`config.mk`:
```
export PLATFORM = ihp-sg13g2
export DESIGN_NAME = battleship_shot_engine
export DESIGN_NICKNAME = d
export VERILOG_FILES = /design/src/rtl/battleship_shot_engine.sv
export SDC_FILE = /design/constraint.sdc
export NUM_CORES = 1
export LEC_CHECK = 0
export BUFFER_PORTS_ARGS = -buffer_cell sg13g2_buf_4
export CAP_MARGIN = 20
export CORE_UTILIZATION = 34
export DETAILED_ROUTE_END_ITERATION = 10
export PLACE_DENSITY = 0.57
export REMOVE_ABC_BUFFERS = 1
export SYNTH_ARGS = -nofsm -noshare
export SYNTH_HDL_FRONTEND = slang
export SYNTH_SLANG_ARGS = --single-unit
```
`constraint.sdc`:
```
create_clock -name clk -period 5.2 [get_ports clk]
set_clock_uncertainty 0.1 [all_clocks]
set_input_delay 0.26 -clock clk [delete_from_list [all_inputs] [get_ports clk]]
set_output_delay 0.26 -clock clk [all_outputs]
set_load 0.005 [all_outputs]
```
`src/rtl/battleship_shot_engine.sv`:
```
// Shot-evaluation controller for the battleship game. It accepts one shot at
// a time, reads the ship-map memory, and tracks marks, hits and turns.
// Ports: clk, reset (sync, active-high), new_game restart pulse;
//   shot_valid/shot_ready/shot_row/shot_col shot handshake;
//   mem_rd_en/mem_addr/mem_rd_data ship-map read (1-cycle latency);
//   result_valid, hit, repeat_shot, hits_count, turns_left,
//   all_ships_sunk, turns_exhausted results for the game FSM.
// Optional macro SHOT_REPEAT_FREE_EN: repeat shots cost no turn.
module battleship_shot_engine #(
    parameter int GRID_BITS  = 3,
    parameter int MAX_TURNS  = 40,
    parameter int SHIP_CELLS = 17,
    localparam int AW = 2 * GRID_BITS,
    localparam int HW = $clog2(SHIP_CELLS + 1),
    localparam int TW = $clog2(MAX_TURNS + 1)
) (
    input  logic                 clk,
    input  logic                 reset,
    input  logic                 new_game,
    input  logic                 shot_valid,
    output logic                 shot_ready,
    input  logic [GRID_BITS-1:0] shot_row,
    input  logic [GRID_BITS-1:0] shot_col,
    output logic                 mem_rd_en,
    output logic [AW-1:0]        mem_addr,
    input  logic                 mem_rd_data,
    output logic                 result_valid,
    output logic                 hit,
    output logic                 repeat_shot,
    output logic [HW-1:0]        hits_count,
    output logic [TW-1:0]        turns_left,
    output logic                 all_ships_sunk,
    output logic                 turns_exhausted
);

    localparam int NCELLS = 1 << AW;
    localparam logic [HW-1:0] SHIPS = HW'(SHIP_CELLS);
    localparam logic [TW-1:0] TURNS = TW'(MAX_TURNS);

    typedef enum logic [2:0] {
        S_IDLE,
        S_READ,
        S_WAIT,
        S_REPORT,
        S_DONE
    } state_e;

    state_e            state_q, state_d;
    logic [AW-1:0]     addr_q, addr_d;
    logic [NCELLS-1:0] marks_q, marks_d;
    logic              hit_q, hit_d;
    logic              rep_q, rep_d;
    logic [HW-1:0]     hits_q, hits_d;
    logic [TW-1:0]     turns_q, turns_d;
    logic              sunk_q, sunk_d;
    logic              exh_q, exh_d;
    logic              marked;
    logic              spend;

    assign marked = marks_q[addr_q];

`ifdef SHOT_REPEAT_FREE_EN
    assign spend = ~marked;
`else
    assign spend = 1'b1;
`endif

    // Results are computed at the end of WAIT so that they are already
    // registered when result_valid pulses in REPORT.
    always_comb begin
        state_d = state_q;
        addr_d  = addr_q;
        marks_d = marks_q;
        hit_d   = hit_q;
        rep_d   = rep_q;
        hits_d  = hits_q;
        turns_d = turns_q;
        sunk_d  = sunk_q;
        exh_d   = exh_q;
        unique case (state_q)
            S_IDLE: begin
                if (shot_valid) begin
                    addr_d  = {shot_row, shot_col};
                    state_d = S_READ;
                end
            end
            S_READ: state_d = S_WAIT;
            S_WAIT: begin
                state_d = S_REPORT;
                hit_d   = ~marked & mem_rd_data;
                rep_d   = marked;
                if (!marked) begin
                    marks_d[addr_q] = 1'b1;
                end
                if (!marked && mem_rd_data && hits_q != SHIPS) begin
                    hits_d = hits_q + HW'(1);
                end
                if (spend && turns_q != '0) begin
                    turns_d = turns_q - TW'(1);
                end
                sunk_d = (hits_d == SHIPS);
                exh_d  = (turns_d == '0);
            end
            S_REPORT: begin
                state_d = (sunk_q | exh_q) ? S_DONE : S_IDLE;
            end
            S_DONE: state_d = S_DONE;
            default: state_d = S_IDLE;
        endcase
        // Restart overrides everything, including a same-cycle shot.
        if (new_game) begin
            state_d = S_IDLE;
            marks_d = '0;
            hit_d   = 1'b0;
            rep_d   = 1'b0;
            hits_d  = '0;
            turns_d = TURNS;
            sunk_d  = 1'b0;
            exh_d   = 1'b0;
        end
    end

    always_ff @(posedge clk) begin
        if (reset) begin
            state_q <= S_IDLE;
            addr_q  <= '0;
            marks_q <= '0;
            hit_q   <= 1'b0;
            rep_q   <= 1'b0;
            hits_q  <= '0;
            turns_q <= TURNS;
            sunk_q  <= 1'b0;
            exh_q   <= 1'b0;
        end else begin
            state_q <= state_d;
            addr_q  <= addr_d;
            marks_q <= marks_d;
            hit_q   <= hit_d;
            rep_q   <= rep_d;
            hits_q  <= hits_d;
            turns_q <= turns_d;
            sunk_q  <= sunk_d;
            exh_q   <= exh_d;
        end
    end

    assign shot_ready      = (state_q == S_IDLE) & ~reset;
    assign mem_rd_en       = (state_q == S_READ);
    assign mem_addr        = mem_rd_en ? addr_q : '0;
    assign result_valid    = (state_q == S_REPORT);
    assign hit             = hit_q;
    assign repeat_shot     = rep_q;
    assign hits_count      = hits_q;
    assign turns_left      = turns_q;
    assign all_ships_sunk  = sunk_q;
    assign turns_exhausted = exh_q;

endmodule
```
`ihp-sg13g2_excerpts/config.mk`:
```
# Excerpt of ihp-sg13g2/config.mk
# A value set with ?= is a default, which the design's own settings replace.
export DONT_USE_CELLS += \
sg13g2_lgcp_1 \
sg13g2_sighold \
sg13g2_slgcp_1 \
sg13g2_dfrbp_2
export MIN_ROUTING_LAYER    ?= Metal2
export MAX_ROUTING_LAYER    ?= Metal5
```
`ihp-sg13g2_excerpts/tech.lef`:
```
# Excerpt of ihp-sg13g2/lef/sg13g2_tech.lef
LAYER Metal2
  TYPE ROUTING ;
  DIRECTION VERTICAL ;
  PITCH 0.48 ;
  WIDTH 0.20 ;
END Metal2
LAYER Metal3
  TYPE ROUTING ;
  DIRECTION HORIZONTAL ;
  PITCH 0.42 ;
  WIDTH 0.20 ;
END Metal3
LAYER Metal4
  TYPE ROUTING ;
  DIRECTION VERTICAL ;
  PITCH 0.48 ;
  WIDTH 0.20 ;
END Metal4
LAYER Metal5
  TYPE ROUTING ;
  DIRECTION HORIZONTAL ;
  PITCH 0.42 ;
  WIDTH 0.20 ;
END Metal5
# Excerpt of ihp-sg13g2/lef/sg13g2_stdcell.lef
SITE CoreSite
  CLASS CORE ;
  SIZE 0.48 BY 3.78 ;
END CoreSite
```
`ihp-sg13g2_excerpts/setRC.tcl`:
```
# Excerpt of ihp-sg13g2/setRC.tcl
# kohm/um and pF/um, for estimates until the routed wires are extracted.
set_layer_rc -layer Metal2 -resistance 2.53519E-03 -capacitance 1.69121E-04
set_layer_rc -layer Metal3 -resistance 1.54329E-03 -capacitance 1.82832E-04
set_layer_rc -layer Metal4 -resistance 6.31424E-04 -capacitance 1.66454E-04
set_layer_rc -layer Metal5 -resistance 6.84051E-04 -capacitance 8.57431E-05
set_wire_rc -signal -resistance 2.07259E-03 -capacitance 1.73072E-04
set_wire_rc -clock -resistance 2.48603E-03 -capacitance 1.44812E-04
```
`ihp-sg13g2_excerpts/cells.lib`:
```
/* An excerpt, not the whole library; the values are those that the flow read. Cells: for some kinds
   of gate, the type with the most total area after synthesis (run 1). Some cells of the worst setup
   path after layout (run 1) are included. Some of that path's arcs have their delay table, in full.
   Other cells, attributes and tables are omitted. */
/* ihp-sg13g2/lib/sg13g2_stdcell_typ_1p20V_25C.lib */
library (sg13g2_stdcell_typ_1p20V_25C) {
  delay_model : table_lookup;
  capacitive_load_unit (1,pf);
  leakage_power_unit : "1pW";
  time_unit : "1ns";
  voltage_unit : "1V";
  input_threshold_pct_fall : 50;
  input_threshold_pct_rise : 50;
  nom_temperature : 25;
  nom_voltage : 1.2;
  output_threshold_pct_fall : 50;
  output_threshold_pct_rise : 50;
  slew_lower_threshold_pct_fall : 20;
  slew_lower_threshold_pct_rise : 20;
  slew_upper_threshold_pct_fall : 80;
  slew_upper_threshold_pct_rise : 80;
  operating_conditions (sg13g2_stdcell_typ_1p20V_25C) {
    process : 1;
    temperature : 25;
    voltage : 1.2;
  }
  lu_table_template (TIMING_DELAY_7x7ds1) {
    variable_1 : input_net_transition;
    variable_2 : total_output_net_capacitance;
  }
  cell (sg13g2_a21oi_1) {
    area : 9.072;
    cell_leakage_power : 114.477;
    pin (Y) {
      direction : "output";
      function : "!((A1*A2)+B1)";
    }
    pin (A1) {
      direction : "input";
      capacitance : 0.00301392;
    }
    pin (A2) {
      direction : "input";
      capacitance : 0.00304949;
    }
    pin (B1) {
      direction : "input";
      capacitance : 0.00287829;
    }
  }
  cell (sg13g2_buf_1) {
    area : 7.2576;
    pin (X) {
      direction : "output";
      function : "A";
      timing () {
        related_pin : "A";
        timing_sense : positive_unate;
        timing_type : combinational;
        cell_rise (TIMING_DELAY_7x7ds1) {
          index_1 ("0.0186, 0.0966, 0.174, 0.3294, 0.6408, 1.263, 2.5074");
          index_2 ("0.001, 0.0234, 0.039, 0.0648, 0.108, 0.18, 0.3");
          values ( \
            "0.0497009, 0.115315, 0.158891, 0.230819, 0.350969, 0.551218, 0.884669", \
            "0.0829743, 0.149228, 0.192875, 0.26469, 0.385024, 0.585176, 0.91895", \
            "0.103788, 0.170779, 0.214343, 0.286279, 0.406452, 0.606907, 0.940268", \
            "0.132908, 0.202704, 0.246186, 0.317797, 0.437829, 0.63809, 0.971759", \
            "0.172056, 0.249008, 0.292117, 0.363637, 0.483223, 0.683356, 1.01661", \
            "0.224761, 0.315172, 0.358203, 0.429152, 0.5489, 0.747993, 1.08054", \
            "0.295565, 0.406667, 0.45348, 0.525325, 0.64542, 0.845755, 1.1786" \
          );
        }
      }
    }
    pin (A) {
      direction : "input";
      capacitance : 0.00226339;
    }
  }
  cell (sg13g2_dfrbpq_1) {
    area : 48.9888;
    cell_leakage_power : 510.516;
    pin (Q) {
      direction : "output";
      function : "IQ";
      timing () {
        related_pin : "CLK";
        timing_sense : non_unate;
        timing_type : rising_edge;
        cell_rise (TIMING_DELAY_7x7ds1) {
          index_1 ("0.0186, 0.0966, 0.174, 0.3294, 0.6408, 1.263, 2.5074");
          index_2 ("0.001, 0.0234, 0.039, 0.0648, 0.108, 0.18, 0.3");
          values ( \
            "0.156312, 0.221556, 0.264872, 0.336742, 0.456284, 0.655461, 0.98727", \
            "0.193883, 0.259702, 0.303134, 0.374646, 0.494267, 0.693571, 1.02603", \
            "0.219552, 0.28525, 0.328671, 0.400172, 0.519756, 0.718981, 1.05283", \
            "0.258003, 0.323679, 0.367198, 0.438686, 0.558207, 0.75734, 1.0894", \
            "0.313349, 0.378983, 0.422406, 0.494019, 0.613563, 0.812697, 1.14462", \
            "0.389671, 0.455303, 0.498808, 0.570266, 0.689911, 0.889149, 1.22102", \
            "0.492522, 0.55849, 0.601935, 0.673454, 0.793027, 0.992345, 1.32417" \
          );
        }
      }
    }
    pin (CLK) {
      direction : "input";
      capacitance : 0.00276968;
    }
    pin (D) {
      direction : "input";
      capacitance : 0.00141962;
    }
    pin (RESET_B) {
      direction : "input";
      capacitance : 0.00508666;
    }
    ff (IQ,IQN) {
      clear : "RESET_B'";
      clocked_on : "CLK";
      next_state : "D";
    }
  }
  cell (sg13g2_nor2_1) {
    area : 7.2576;
    cell_leakage_power : 82.9235;
    pin (Y) {
      direction : "output";
      function : "!(A+B)";
    }
    pin (A) {
      direction : "input";
      capacitance : 0.00304068;
    }
    pin (B) {
      direction : "input";
      capacitance : 0.00291906;
    }
  }
  cell (sg13g2_o21ai_1) {
    area : 9.072;
    cell_leakage_power : 126.64;
    pin (Y) {
      direction : "output";
      function : "!((A1+A2)*B1)";
    }
    pin (A1) {
      direction : "input";
      capacitance : 0.00337155;
    }
    pin (A2) {
      direction : "input";
      capacitance : 0.0033406;
    }
    pin (B1) {
      direction : "input";
      capacitance : 0.00320963;
    }
  }
}
```
## Use of the excerpt's cells after synthesis (run 1)

Instances and area:

| cell | number | total area (um^2) |
|---|---|---|
| dfrbpq_1 | 88 | 4311.0 |
| o21ai_1 | 43 | 390.1 |
| nor2_1 | 52 | 377.4 |
| a21oi_1 | 41 | 372.0 |
| buf_1 | 21 | 152.4 |
| other types (30) | 212 | 2543.6 |
| total | 457 | 8146.4 |

## Cell delays on the worst setup path of the routed design (run 1)

With extracted wires. A load is pins plus wire; the timer also models wire resistance, so a delay can differ from the table's value at that load.

| launch | value |
|---|---|
| path kind | register -> register |
| launch clock arrival | 0.2941 ns |

Arcs:

| cell | arc | edges | wire delay to the input (ns) | input slew (ns) | fanout | load capacitance (pF) | cell delay (ns) | output arrival (ns) |
|---|---|---|---|---|---|---|---|---|
| dfrbpq_1 | CLK -> Q | rise -> rise | 0.0000 | 0.0278 | 6 | 0.0317 | 0.2490 | 0.5431 |
| buf_1 | A -> X | rise -> rise | 0.0004 | 0.1341 | 8 | 0.0467 | 0.2242 | 0.7676 |
| buf_1 | A -> X | rise -> rise | 0.0008 | 0.1952 | 8 | 0.0356 | 0.2088 | 0.9773 |
| buf_1 | A -> X | rise -> rise | 0.0007 | 0.1512 | 8 | 0.0478 | 0.2319 | 1.2099 |
| nor2b_1 | A -> Y | rise -> fall | 0.0004 | 0.1996 | 2 | 0.0080 | 0.0898 | 1.3000 |
| a221oi_1 | A1 -> Y | fall -> rise | 0.0000 | 0.0625 | 1 | 0.0059 | 0.1666 | 1.4667 |
| a221oi_1 | B2 -> Y | rise -> fall | 0.0001 | 0.1397 | 4 | 0.0314 | 0.2340 | 1.7008 |
| nor4_2 | A -> Y | fall -> rise | 0.0002 | 0.2183 | 5 | 0.0252 | 0.3084 | 2.0093 |
| nand4_1 | D -> Y | rise -> fall | 0.0002 | 0.2651 | 8 | 0.0410 | 0.4776 | 2.4870 |
| o21ai_1 | A2 -> Y | fall -> rise | 0.0005 | 0.4686 | 1 | 0.0065 | 0.2167 | 2.7042 |

| at the end point | value |
|---|---|
| arrival time | 2.7043 ns |
| data required time | 5.2364 ns |
| setup slack | 2.5321 ns |

==> flow_summary_export.csv, run 1 <==
group,metric,value,unit
floorplan,die_area,0.03602,sq mm
route,vias,3419,
timing,drv_fanout,1,
critical_path,cp_top_family,"simple AND/OR/NAND/NOR gates",
timing,rsz0062_at_grt,"false",
finish,syn_to_final_growth,20.13,%
finish,num_antenna_cells,0,
clock_network,path_clk_slew,0.03,ns
run_status,failed_checks,"fanout limit",
critical_path,r2r_end,"marks_q[47]$_SDFFE_PP0P_",
run_status,status,"complete, but fails checks",
critical_path,cp-start-kind,"flop",
grt,antenna_found_initial,0,
route,wl_metal3,6.659,mm
timing,max_freq,374.8,MHz
clock_network,postCtsHoldBufs,0,
synth,yosys_most_used_dff,"dfrbpq_1",
floorplan,initial_core_util,34.97,%
critical_path,cpMostUsedCell,"buf_1",
grt,grt_pass1_wl,23.88,mm
place,post_dp_cell_area,0.008994,sq mm
finish,drive_above_1_share,9.797,%
finish,nets,597,
finish,stdcell_area,0.009787,sq mm
synth,synth_cell_types,35,
route,routed_via_density,5.775,
critical_path,cp.required,5.24,ns
critical_path,crit_path_cell_trace,"buf_1, buf_1, buf_1, nor2b_1, a221oi_1, a221oi_1, nor4_2, nand4_1, o21ai_1",
critical_path,worstSetupEndpointType,"flop",
route,wl,14.80,mm
clock_network,htree_levels,4,
synth,yosysWarnings,1,
place,placed_cells,567,
critical_path,crit-reg2reg-launch,"addr_q[2]$_SDFFE_PP0P_",
critical_path,worst-path-stages,9,
synth,netlist_area,0.008147,sq mm
timing,hold_viol,0,
floorplan,num_rows,40,
synth,synth_area_leaders,"dfrbpq_1, o21ai_1, nor2_1",
critical_path,worstSetupPathType,"reg2reg",
floorplan,die_h,189.8,um
clock_network,cts-root-buf,"buf_8",
timing,drv_slew,0,
critical_path,startpoint,"addr_q[2]$_SDFFE_PP0P_",
critical_path,worst-path-buf-inv,3,
critical_path,critPathMaxStageDelay,0.48,ns
critical_path,reg2reg_slack,2.53,ns
timing,finalCritPeriodShare,51.31,%
floorplan,io_pins,35,
clock_network,cts_sinks,88,
finish,stdcell_count,592,
critical_path,crit_path_end,"marks_q[47]$_SDFFE_PP0P_",
clock_network,cts_resized,0,
clock_network,post-cts-setup-buffer-count,0,
route,drtIter0Drc,119,
grt,track_usage,5.794,%
finish,fill_cells,1440,
clock_network,clock_path_buffers,2,
route,routed-wl-metal4,68,um
synth,ys_seq_area_share,52.92,%
finish,post-route-util,42.01,%
floorplan,taps,0,
route,wl_metal2,8.074,mm
critical_path,crit_fanout,8,
place,numPortBuffers,34,
flow_run,maxCapViolations,0,
clock_network,cts_buffers,17,
critical_path,slowest_stage,"nand4_1",
timing,setup_viol,0,
route,first_pass_iters,4,
route,drc_errors,0,
synth,synth_seq_cells,88,
synth,synth_area_per_cell,17.83,sq um
critical_path,ff2ff_path_depth,9,
power_and_ir_drop,power.density,171.0,mW/mm^2
place,post-dp-hpwl,11.40,mm
floorplan,die_w,189.8,um
grt,grt_max_degree,17,
place,gp_congestion,0.4615,
power_and_ir_drop,vdd_drop_max,0.002200,V
clock_network,cts_tree,"done",
synth,synth_area_leader_cell,"dfrbpq_1",
timing,slew_headroom,81.31,%
critical_path,crit_arrival,2.70,ns
timing,tightestPinTransition,0.4686,ns
timing,layout_min_cycle_time,2.668,ns
clock_network,clk_latency,0.30,ns
timing,final.setup.tns,0,ns
power_and_ir_drop,totalPowerFinal,1.674,mW
route,wl_per_cell,25.01,um
grt,grt_remaining_overflow,0,
synth,netlist_instances,457,
synth,synth_top_area_share,52.92,%
power_and_ir_drop,p_leak,888.5,nW
floorplan,core,0.02330,sq mm
route,ant_nets,0,
grt,grt_pass1_vias,3717,
min_path,hold_class,"in2reg",
where the power goes:
group	switching, mW	total, mW	internal [mW]
registers	0.00425	0.923	0.919
clock network	0.215	0.680	0.465
logic	0.0411	0.0703	0.0292
sequential cells by signal (all words and copies together) (netlist names):
signal           count
turns_exhausted      1
state_q              3
marks_q             64
addr_q               6
all_ships_sunk       1
turns_left           6
repeat_shot          1
hit                  1
hits_count           5
worst min-delay path: cells and delay by family:
| family | cells | cell delay (ns) |
|---|---|---|
| buffers and inverters | 1 | 0.06 |
| AO/OA/AOI/OAI | 1 | 0.08 |
| AND/OR/NAND/NOR | 1 | 0.04 |
area by class of cell:
cell class	instances	area, sq um	share of cell area [%]
clock buffer	17	749.3	7.657
inverter	12	67.13	0.6859
multi-input combinational	317	3280	33.52
timing repair buffer	62	696.7	7.119
tie	88	638.7	6.526
clock inverter	8	43.55	0.4449
sequential	88	4311	44.05
synthesized netlist by cell type (all sizes together) (5+ instances only):
cell / count
a221oi: 10
buf: 39
nor2b: 12
and2: 16
nor2: 52
mux2: 20
nand3: 8
o21ai: 43
nor4: 9
nand2b: 9
dfrbpq: 88
nand4: 5
mux4: 6
inv: 12
nand2: 50
a22oi: 6
nor3: 8
a21oi: 41
nand3b: 7
worst min path at each step:
stage                                   startpoint                        to  slack [ns]  cells after the start
after floorplan           marks_q[10]$_SDFFE_PP0P_  marks_q[10]$_SDFFE_PP0P_        0.16                      2
after global placement    marks_q[15]$_SDFFE_PP0P_  marks_q[15]$_SDFFE_PP0P_        0.17                      2
after detailed placement  marks_q[22]$_SDFFE_PP0P_  marks_q[22]$_SDFFE_PP0P_        0.17                      2
after CTS                               shot_valid   state_q[0]$_SDFFE_PP0P_        0.07                      3
after global routing                    shot_valid   state_q[0]$_SDFFE_PP0P_        0.07                      3
final                                   shot_valid   state_q[0]$_SDFFE_PP0P_        0.08                      3
metrics by stage:
step                worst slack (ns)  hold slack (ns)
floorplan                      2.920           0.1613
global placement               2.690           0.1735
detailed placement             2.584           0.1741
CTS                            2.553          0.06830
global route                   2.292          0.06671
finish                         2.532          0.08027
per-layer routing:
metal   part of all wire [%]  track usage (%)
Metal2                    55            14.11
Metal3                    45            9.538
Metal4                  0.46                0
Metal5                     0                0
cell usage in the layout, fill, tap and decap left out, types with 4 or more instances in the layout:
cell type	n
dfrbpq_1	88
tiehi	88
nor2_1	52
nand2_1	50
o21ai_1	43
a21oi_1	41
buf_4	34
buf_1	28
mux2_1	20
inv_1	19
and2_1	16
buf_16	16
nor2b_1	12
a221oi_1	10
nand2b_1	9
nand3_1	8
nor3_1	7
nand3b_1	7
mux4_1	6
a22oi_1	6
nor4_2	5
nand4_1	5
nor4_1	4
logic make-up after synthesis:
logic type	share of synthesized area, %
AO/OA/AOI/OAI	12.40
XOR/XNOR	0.7127
buffers and inverters	6.726
flip-flops	52.92
multiplexers	7.261
other	0.08909
AND/OR/NAND/NOR	19.89
Note: power is estimated with default switching activity, not from simulation.
==> run 2, diff against run 1 <==
clock period = 2.8 ns   (was 5.2 ns; I/O delays follow)
==> flow_summary_export.csv, run 2 (synthesis gave the netlist of run 1 again) <==
group,metric,value,unit
timing,slew_headroom,83.27,%
finish,largest_register_ffs,64,
route,wl_metal2,8.214,mm
critical_path,crit_arrival,2.23,ns
place,numPortBuffers,34,
timing,setup_viol,0,
run_status,failed_checks,"fanout limit",
finish,multi_input_area,0.003280,sq mm
route,routed_via_density,5.734,
floorplan,die_w,189.8,um
critical_path,worstSetupPathType,"reg2reg",
clock_network,path_clk_slew,0.03,ns
critical_path,cp-start-kind,"flop",
power_and_ir_drop,power.switching,0.4837,mW
power_and_ir_drop,swShare,15.54,%
clock_network,cts_tree,"done",
grt,track_usage,5.693,%
clock_network,htree_levels,4,
grt,grt_pass1_vias,3632,
power_and_ir_drop,pwr-share-clk,40.5,%
route,vias,3452,
floorplan,die_h,189.8,um
critical_path,crit_path_cell_trace,"buf_1, inv_1, buf_1, a221oi_1, a21o_1, a21oi_1, nor4_2, buf_1, nand3_1, a221oi_1",
run_status,status,"complete, but fails checks",
floorplan,taps,0,
power_and_ir_drop,p_leak,890.2,nW
route,wl_per_cell,24.76,um
timing,max_freq,457.9,MHz
power_and_ir_drop,intPower,2.628,mW
timing,layout_min_cycle_time,2.184,ns
route,first_pass_iters,4,
power_and_ir_drop,power.density,314.0,mW/mm^2
timing,drv_fanout,1,
power_and_ir_drop,pwr-share-comb,4.4,%
clock_network,clk_latency,0.29,ns
critical_path,cpMostUsedCell,"buf_1",
critical_path,reg2reg_slack,0.62,ns
grt,grt_max_degree,17,
clock_network,cts-root-buf,"buf_8",
finish,drive_above_1_share,9.635,%
finish,seqCellArea,0.004311,sq mm
clock_network,clock_path_buffers,2,
clock_network,cts_buffers,17,
place,gp_congestion,0.4574,
critical_path,critPathMaxStageDelay,0.25,ns
critical_path,crit_fanout,8,
route,wl,14.91,mm
flow_run,maxCapViolations,0,
route,drc_errors,0,
min_path,hold_class,"in2reg",
finish,syn_to_final_growth,21.69,%
finish,post-route-util,42.55,%
finish,fill_cells,1409,
floorplan,initial_core_util,34.97,%
floorplan,num_rows,40,
floorplan,die_area,0.03602,sq mm
grt,grt_remaining_overflow,0,
route,routed-wl-metal4,290,um
timing,tightestPinTransition,0.4194,ns
timing,hold_viol,0,
grt,antenna_found_initial,0,
critical_path,cp.required,2.85,ns
critical_path,slowest_stage,"dfrbpq_1",
finish,num_antenna_cells,0,
route,wl_metal3,6.403,mm
floorplan,io_pins,35,
grt,grt_pass1_wl,23.46,mm
route,drtIter0Drc,147,
floorplan,core,0.02330,sq mm
timing,finalCritPeriodShare,78.00,%
clock_network,cts_sinks,88,
power_and_ir_drop,vdd_drop_max,0.004496,V
timing,final.setup.tns,0,ns
critical_path,worstSetupEndpointType,"flop",
timing,rsz0062_at_grt,"false",
finish,top_register,"marks_q",
finish,nets,607,
timing,drv_slew,0,
power_and_ir_drop,power_frac_seq,55.1,%
route,ant_nets,0,
place,post-dp-hpwl,11.60,mm
finish,final_cell_mix,"dfrbpq_1, tiehi, nor2_1, nand2_1, o21ai_1",
place,post_dp_cell_area,0.009023,sq mm
finish,stdcell_area,0.009914,sq mm
-- run 2: layout make-up --
class                           count  area share, %
Clock inverter                      8         0.4392
Clock buffer                       17          7.559
Sequential cell                    88          43.48
Multi-Input combinational cell    317          33.09
Timing Repair Buffer               72          8.309
Tie cell                           88          6.442
Inverter                           12         0.6772
-- run 2: final timing paths --
kind,start,to,depth (start not counted)
max,addr_q[0]$_SDFFE_PP0P_,hits_count[0]$_SDFFE_PP0P_,10
max reg2reg,addr_q[0]$_SDFFE_PP0P_,hits_count[0]$_SDFFE_PP0P_,10
min,shot_col[2],addr_q[2]$_SDFFE_PP0P_,3
min reg2reg,marks_q[19]$_SDFFE_PP0P_,marks_q[19]$_SDFFE_PP0P_,2
-- run 2: routing by layer --
metal / global-route usage (%) / up-vias / part of all wire (%)
Metal2: 14.26 / 1556 / 55
Metal1: - / 1853 / -
Metal5: 0 / - / 0
Metal3: 9.069 / 43 / 43
Metal4: 0 / 0 / 1.9
-- run 2: critical path: cells and delay by family (launching register included) --
| kind | cells | cell delay [ns] |
|---|---|---|
| flops | 1 | 0.25 |
| simple gates | 2 | 0.42 |
| buf+inv | 4 | 0.68 |
| compound gates | 4 | 0.59 |
-- run 2: power by group through the flow --
stage	combinational, mW	clock, mW	sequential, mW
floorplan	0.0776	0	1.74
global placement	0.130	0	1.73
detailed placement	0.131	0	1.73
CTS	0.137	1.29	1.71
global route	0.152	1.33	1.71
finish	0.138	1.26	1.71
-- run 2: repair_timing --
action                     4_1_cts  5_1_grt
hold endpoints to repair         8        0
setup endpoints to repair        0        0
resized for setup                0        0
hold buffers                     6        0
setup buffers                    0        0
-- run 2: stage by stage --
stage | power [mW] | cells | hold slack (ns) | setup slack, ns
after floorplan | 1.813 | 505 | 0.09278 | 0.5195
after global placement | 1.859 | 571 | 0.1745 | 0.6464
after detailed placement | 1.861 | 571 | 0.1751 | 0.5860
after CTS | 3.139 | 602 | 0.003393 | 0.5725
after global routing | 3.200 | 602 | 0.001534 | 0.4216
final | 3.113 | 602 | 0.01445 | 0.6160
==> run 3, diff against run 2 <==
PLACE_DENSITY = 0.59   (was 0.57)
clock period = 1.9 ns   (was 2.8 ns; I/O delays follow)
==> flow_summary_export.csv, run 3 (synthesis gave the netlist of run 1 again) <==
group,metric,value,unit
critical_path,crit_arrival,1.89,ns
floorplan,initial_core_util,34.97,%
floorplan,io_pins,35,
critical_path,ff2ff_path_depth,11,
critical_path,worstSetupPathType,"reg2reg",
floorplan,die_h,189.8,um
finish,final_common_cell,"tiehi",
finish,final_cell_mix,"tiehi, dfrbpq_1, nor2_1, nand2_1, o21ai_1",
critical_path,worstSetupEndpointType,"flop",
critical_path,critPathMaxStageDelay,0.26,ns
power_and_ir_drop,p_leak,859.6,nW
timing,max_freq,553.5,MHz
timing,setup_viol,0,
critical_path,crit_path_cell_trace,"buf_8, buf_1, nand3b_1, a21oi_1, nor4_2, nor4_1, nor4_2, buf_8, buf_8, nand4_1, mux2_1",
clock_network,path_clk_slew,0.03,ns
critical_path,r2r_end,"hits_count[2]$_SDFFE_PP0P_",
floorplan,core,0.02330,sq mm
timing,finalCritPeriodShare,95.09,%
place,numPortBuffers,34,
clock_network,cts_buffers,17,
run_status,failed_checks,"fanout limit",
timing,rsz0062_at_grt,"true",
critical_path,worst-path-buf-inv,4,
clock_network,clk_latency,0.30,ns
route,drc_errors,0,
floorplan,num_rows,40,
place,post-dp-hpwl,12.16,mm
place,dp_slack,-0.09064,ns
grt,grt_remaining_overflow,0,
critical_path,slowest_stage,"dfrbpq_2",
route,wl_per_cell,24.82,um
run_status,status,"complete, but fails checks",
place,placed_cells,592,
finish,stdcell_count,637,
grt,grt_pass1_wl,25.06,mm
route,routed_via_density,5.694,
timing,whs,0.04647,ns
finish,fill_cells,1417,
clock_network,cts_tree,"done",
min_path,hold_end,"marks_q[23]$_SDFFE_PP0P_",
route,first_pass_iters,4,
clock_network,cts-root-buf,"buf_8",
place,gp_congestion,0.4664,
power_and_ir_drop,power.density,443.6,mW/mm^2
timing,drv_slew,0,
grt,grt_pass1_vias,3796,
critical_path,cp-start-kind,"flop",
timing,slew_headroom,84.86,%
route,ant_nets,0,
critical_path,cpMostUsedCell,"buf_8",
timing,layout_min_cycle_time,1.807,ns
finish,syn_to_final_growth,28.04,%
floorplan,die_w,189.8,um
finish,num_antenna_cells,0,
route,wl_metal2,8.866,mm
critical_path,reg2reg_slack,0.09,ns
route,wl_metal3,6.611,mm
finish,largest_register_ffs,64,
grt,antenna_found_initial,0,
min_path,hold_class,"in2reg",
floorplan,taps,0,
critical_path,crit_fanout,8,
clock_network,cts_sinks,88,
clock_network,clock_path_buffers,2,
route,vias,3627,
finish,top_register,"marks_q",
critical_path,cp.required,1.98,ns
timing,hold_viol,0,
finish,nets,642,
route,drtIter0Drc,170,
finish,drive_above_1_share,12.87,%
timing,drv_fanout,1,
flow_run,maxCapViolations,0,
critical_path,cp_top_family,"simple AND/OR/NAND/NOR gates",
critical_path,crit-reg2reg-launch,"addr_q[1]$_SDFFE_PP0P_",
grt,grt_max_degree,17,
floorplan,die_area,0.03602,sq mm
clock_network,htree_levels,4,
route,routed-wl-metal4,319,um
power_and_ir_drop,vdd_drop_max,0.006410,V
min_path,holdCritStartpoint,"new_game",
timing,setup_ws,0.09327,ns
route,wl,15.81,mm
grt,track_usage,6.095,%
timing,tightestPinTransition,0.3795,ns
min_path,hold_depth,3,
## run 3: what timing repair did
action,4_1_cts,5_1_grt
hold buffers,11,0
resized for setup,4,18
gates cloned,0,0
setup buffers,0,9
pin swaps,0,11
setup endpoints to repair,44,66
endpoints found under the hold margin,14,0
## run 3: final cells by class
type	count	area (sq um)	share of cell area, %
flip-flops and latches	88	4316	41.38
multi-input cells	317	3284	31.48
repair buffers	107	1332	12.77
clock buffers	17	749.3	7.184
tie cells	88	638.7	6.123
inverters	12	67.13	0.6436
clock inverters	8	43.55	0.4175
## run 3: worst reg2reg max path, stage by stage (launching register included)
cell	delay, ns
dfrbpq_2	0.26
buf_8	0.12
buf_1	0.09
nand3b_1	0.09
a21oi_1	0.10
nor4_2	0.16
nor4_1	0.09
nor4_2	0.21
buf_8	0.14
buf_8	0.07
nand4_1	0.11
mux2_1	0.16
## run 3: stage by stage
stage                     total power, mW  TNS [ns]  area [sq um]  utilization (%)
after floorplan                     2.672    -11.58          8297                -
after CTS                           4.647         0         10230            43.89
after global placement              2.756   -0.3167          9239            39.66
after global routing                4.760  -0.04216         10430            44.77
final                               4.627         0         10430            44.77
after detailed placement            2.757    -1.007          9239            39.66
## run 3: how the worst max path moves through the flow
stage,to,cells past startpoint,start
floorplan,marks_q[40]$_SDFFE_PP0P_,7,addr_q[2]$_SDFFE_PP0P_
global placement,hits_count[2]$_SDFFE_PP0P_,11,addr_q[1]$_SDFFE_PP0P_
detailed placement,hits_count[2]$_SDFFE_PP0P_,11,addr_q[1]$_SDFFE_PP0P_
CTS,hits_count[2]$_SDFFE_PP0P_,11,addr_q[1]$_SDFFE_PP0P_
global route,hits_count[0]$_SDFFE_PP0P_,10,addr_q[1]$_SDFFE_PP0P_
finish,hits_count[2]$_SDFFE_PP0P_,11,addr_q[1]$_SDFFE_PP0P_
## run 3: routing by layer
layer   vias to the layer above  share of wire, %  track usage, %
Metal1                     1929                 -               -
Metal2                     1624                56           15.74
Metal3                       70                42           9.337
Metal4                        4               2.0               0
Metal5                        -             0.082               0
## run 3: report_power, final
group	internal [mW]	switching, mW	total (mW)
clock network	1.27	0.586	1.86
logic	0.115	0.123	0.238
registers	2.52	0.0133	2.53
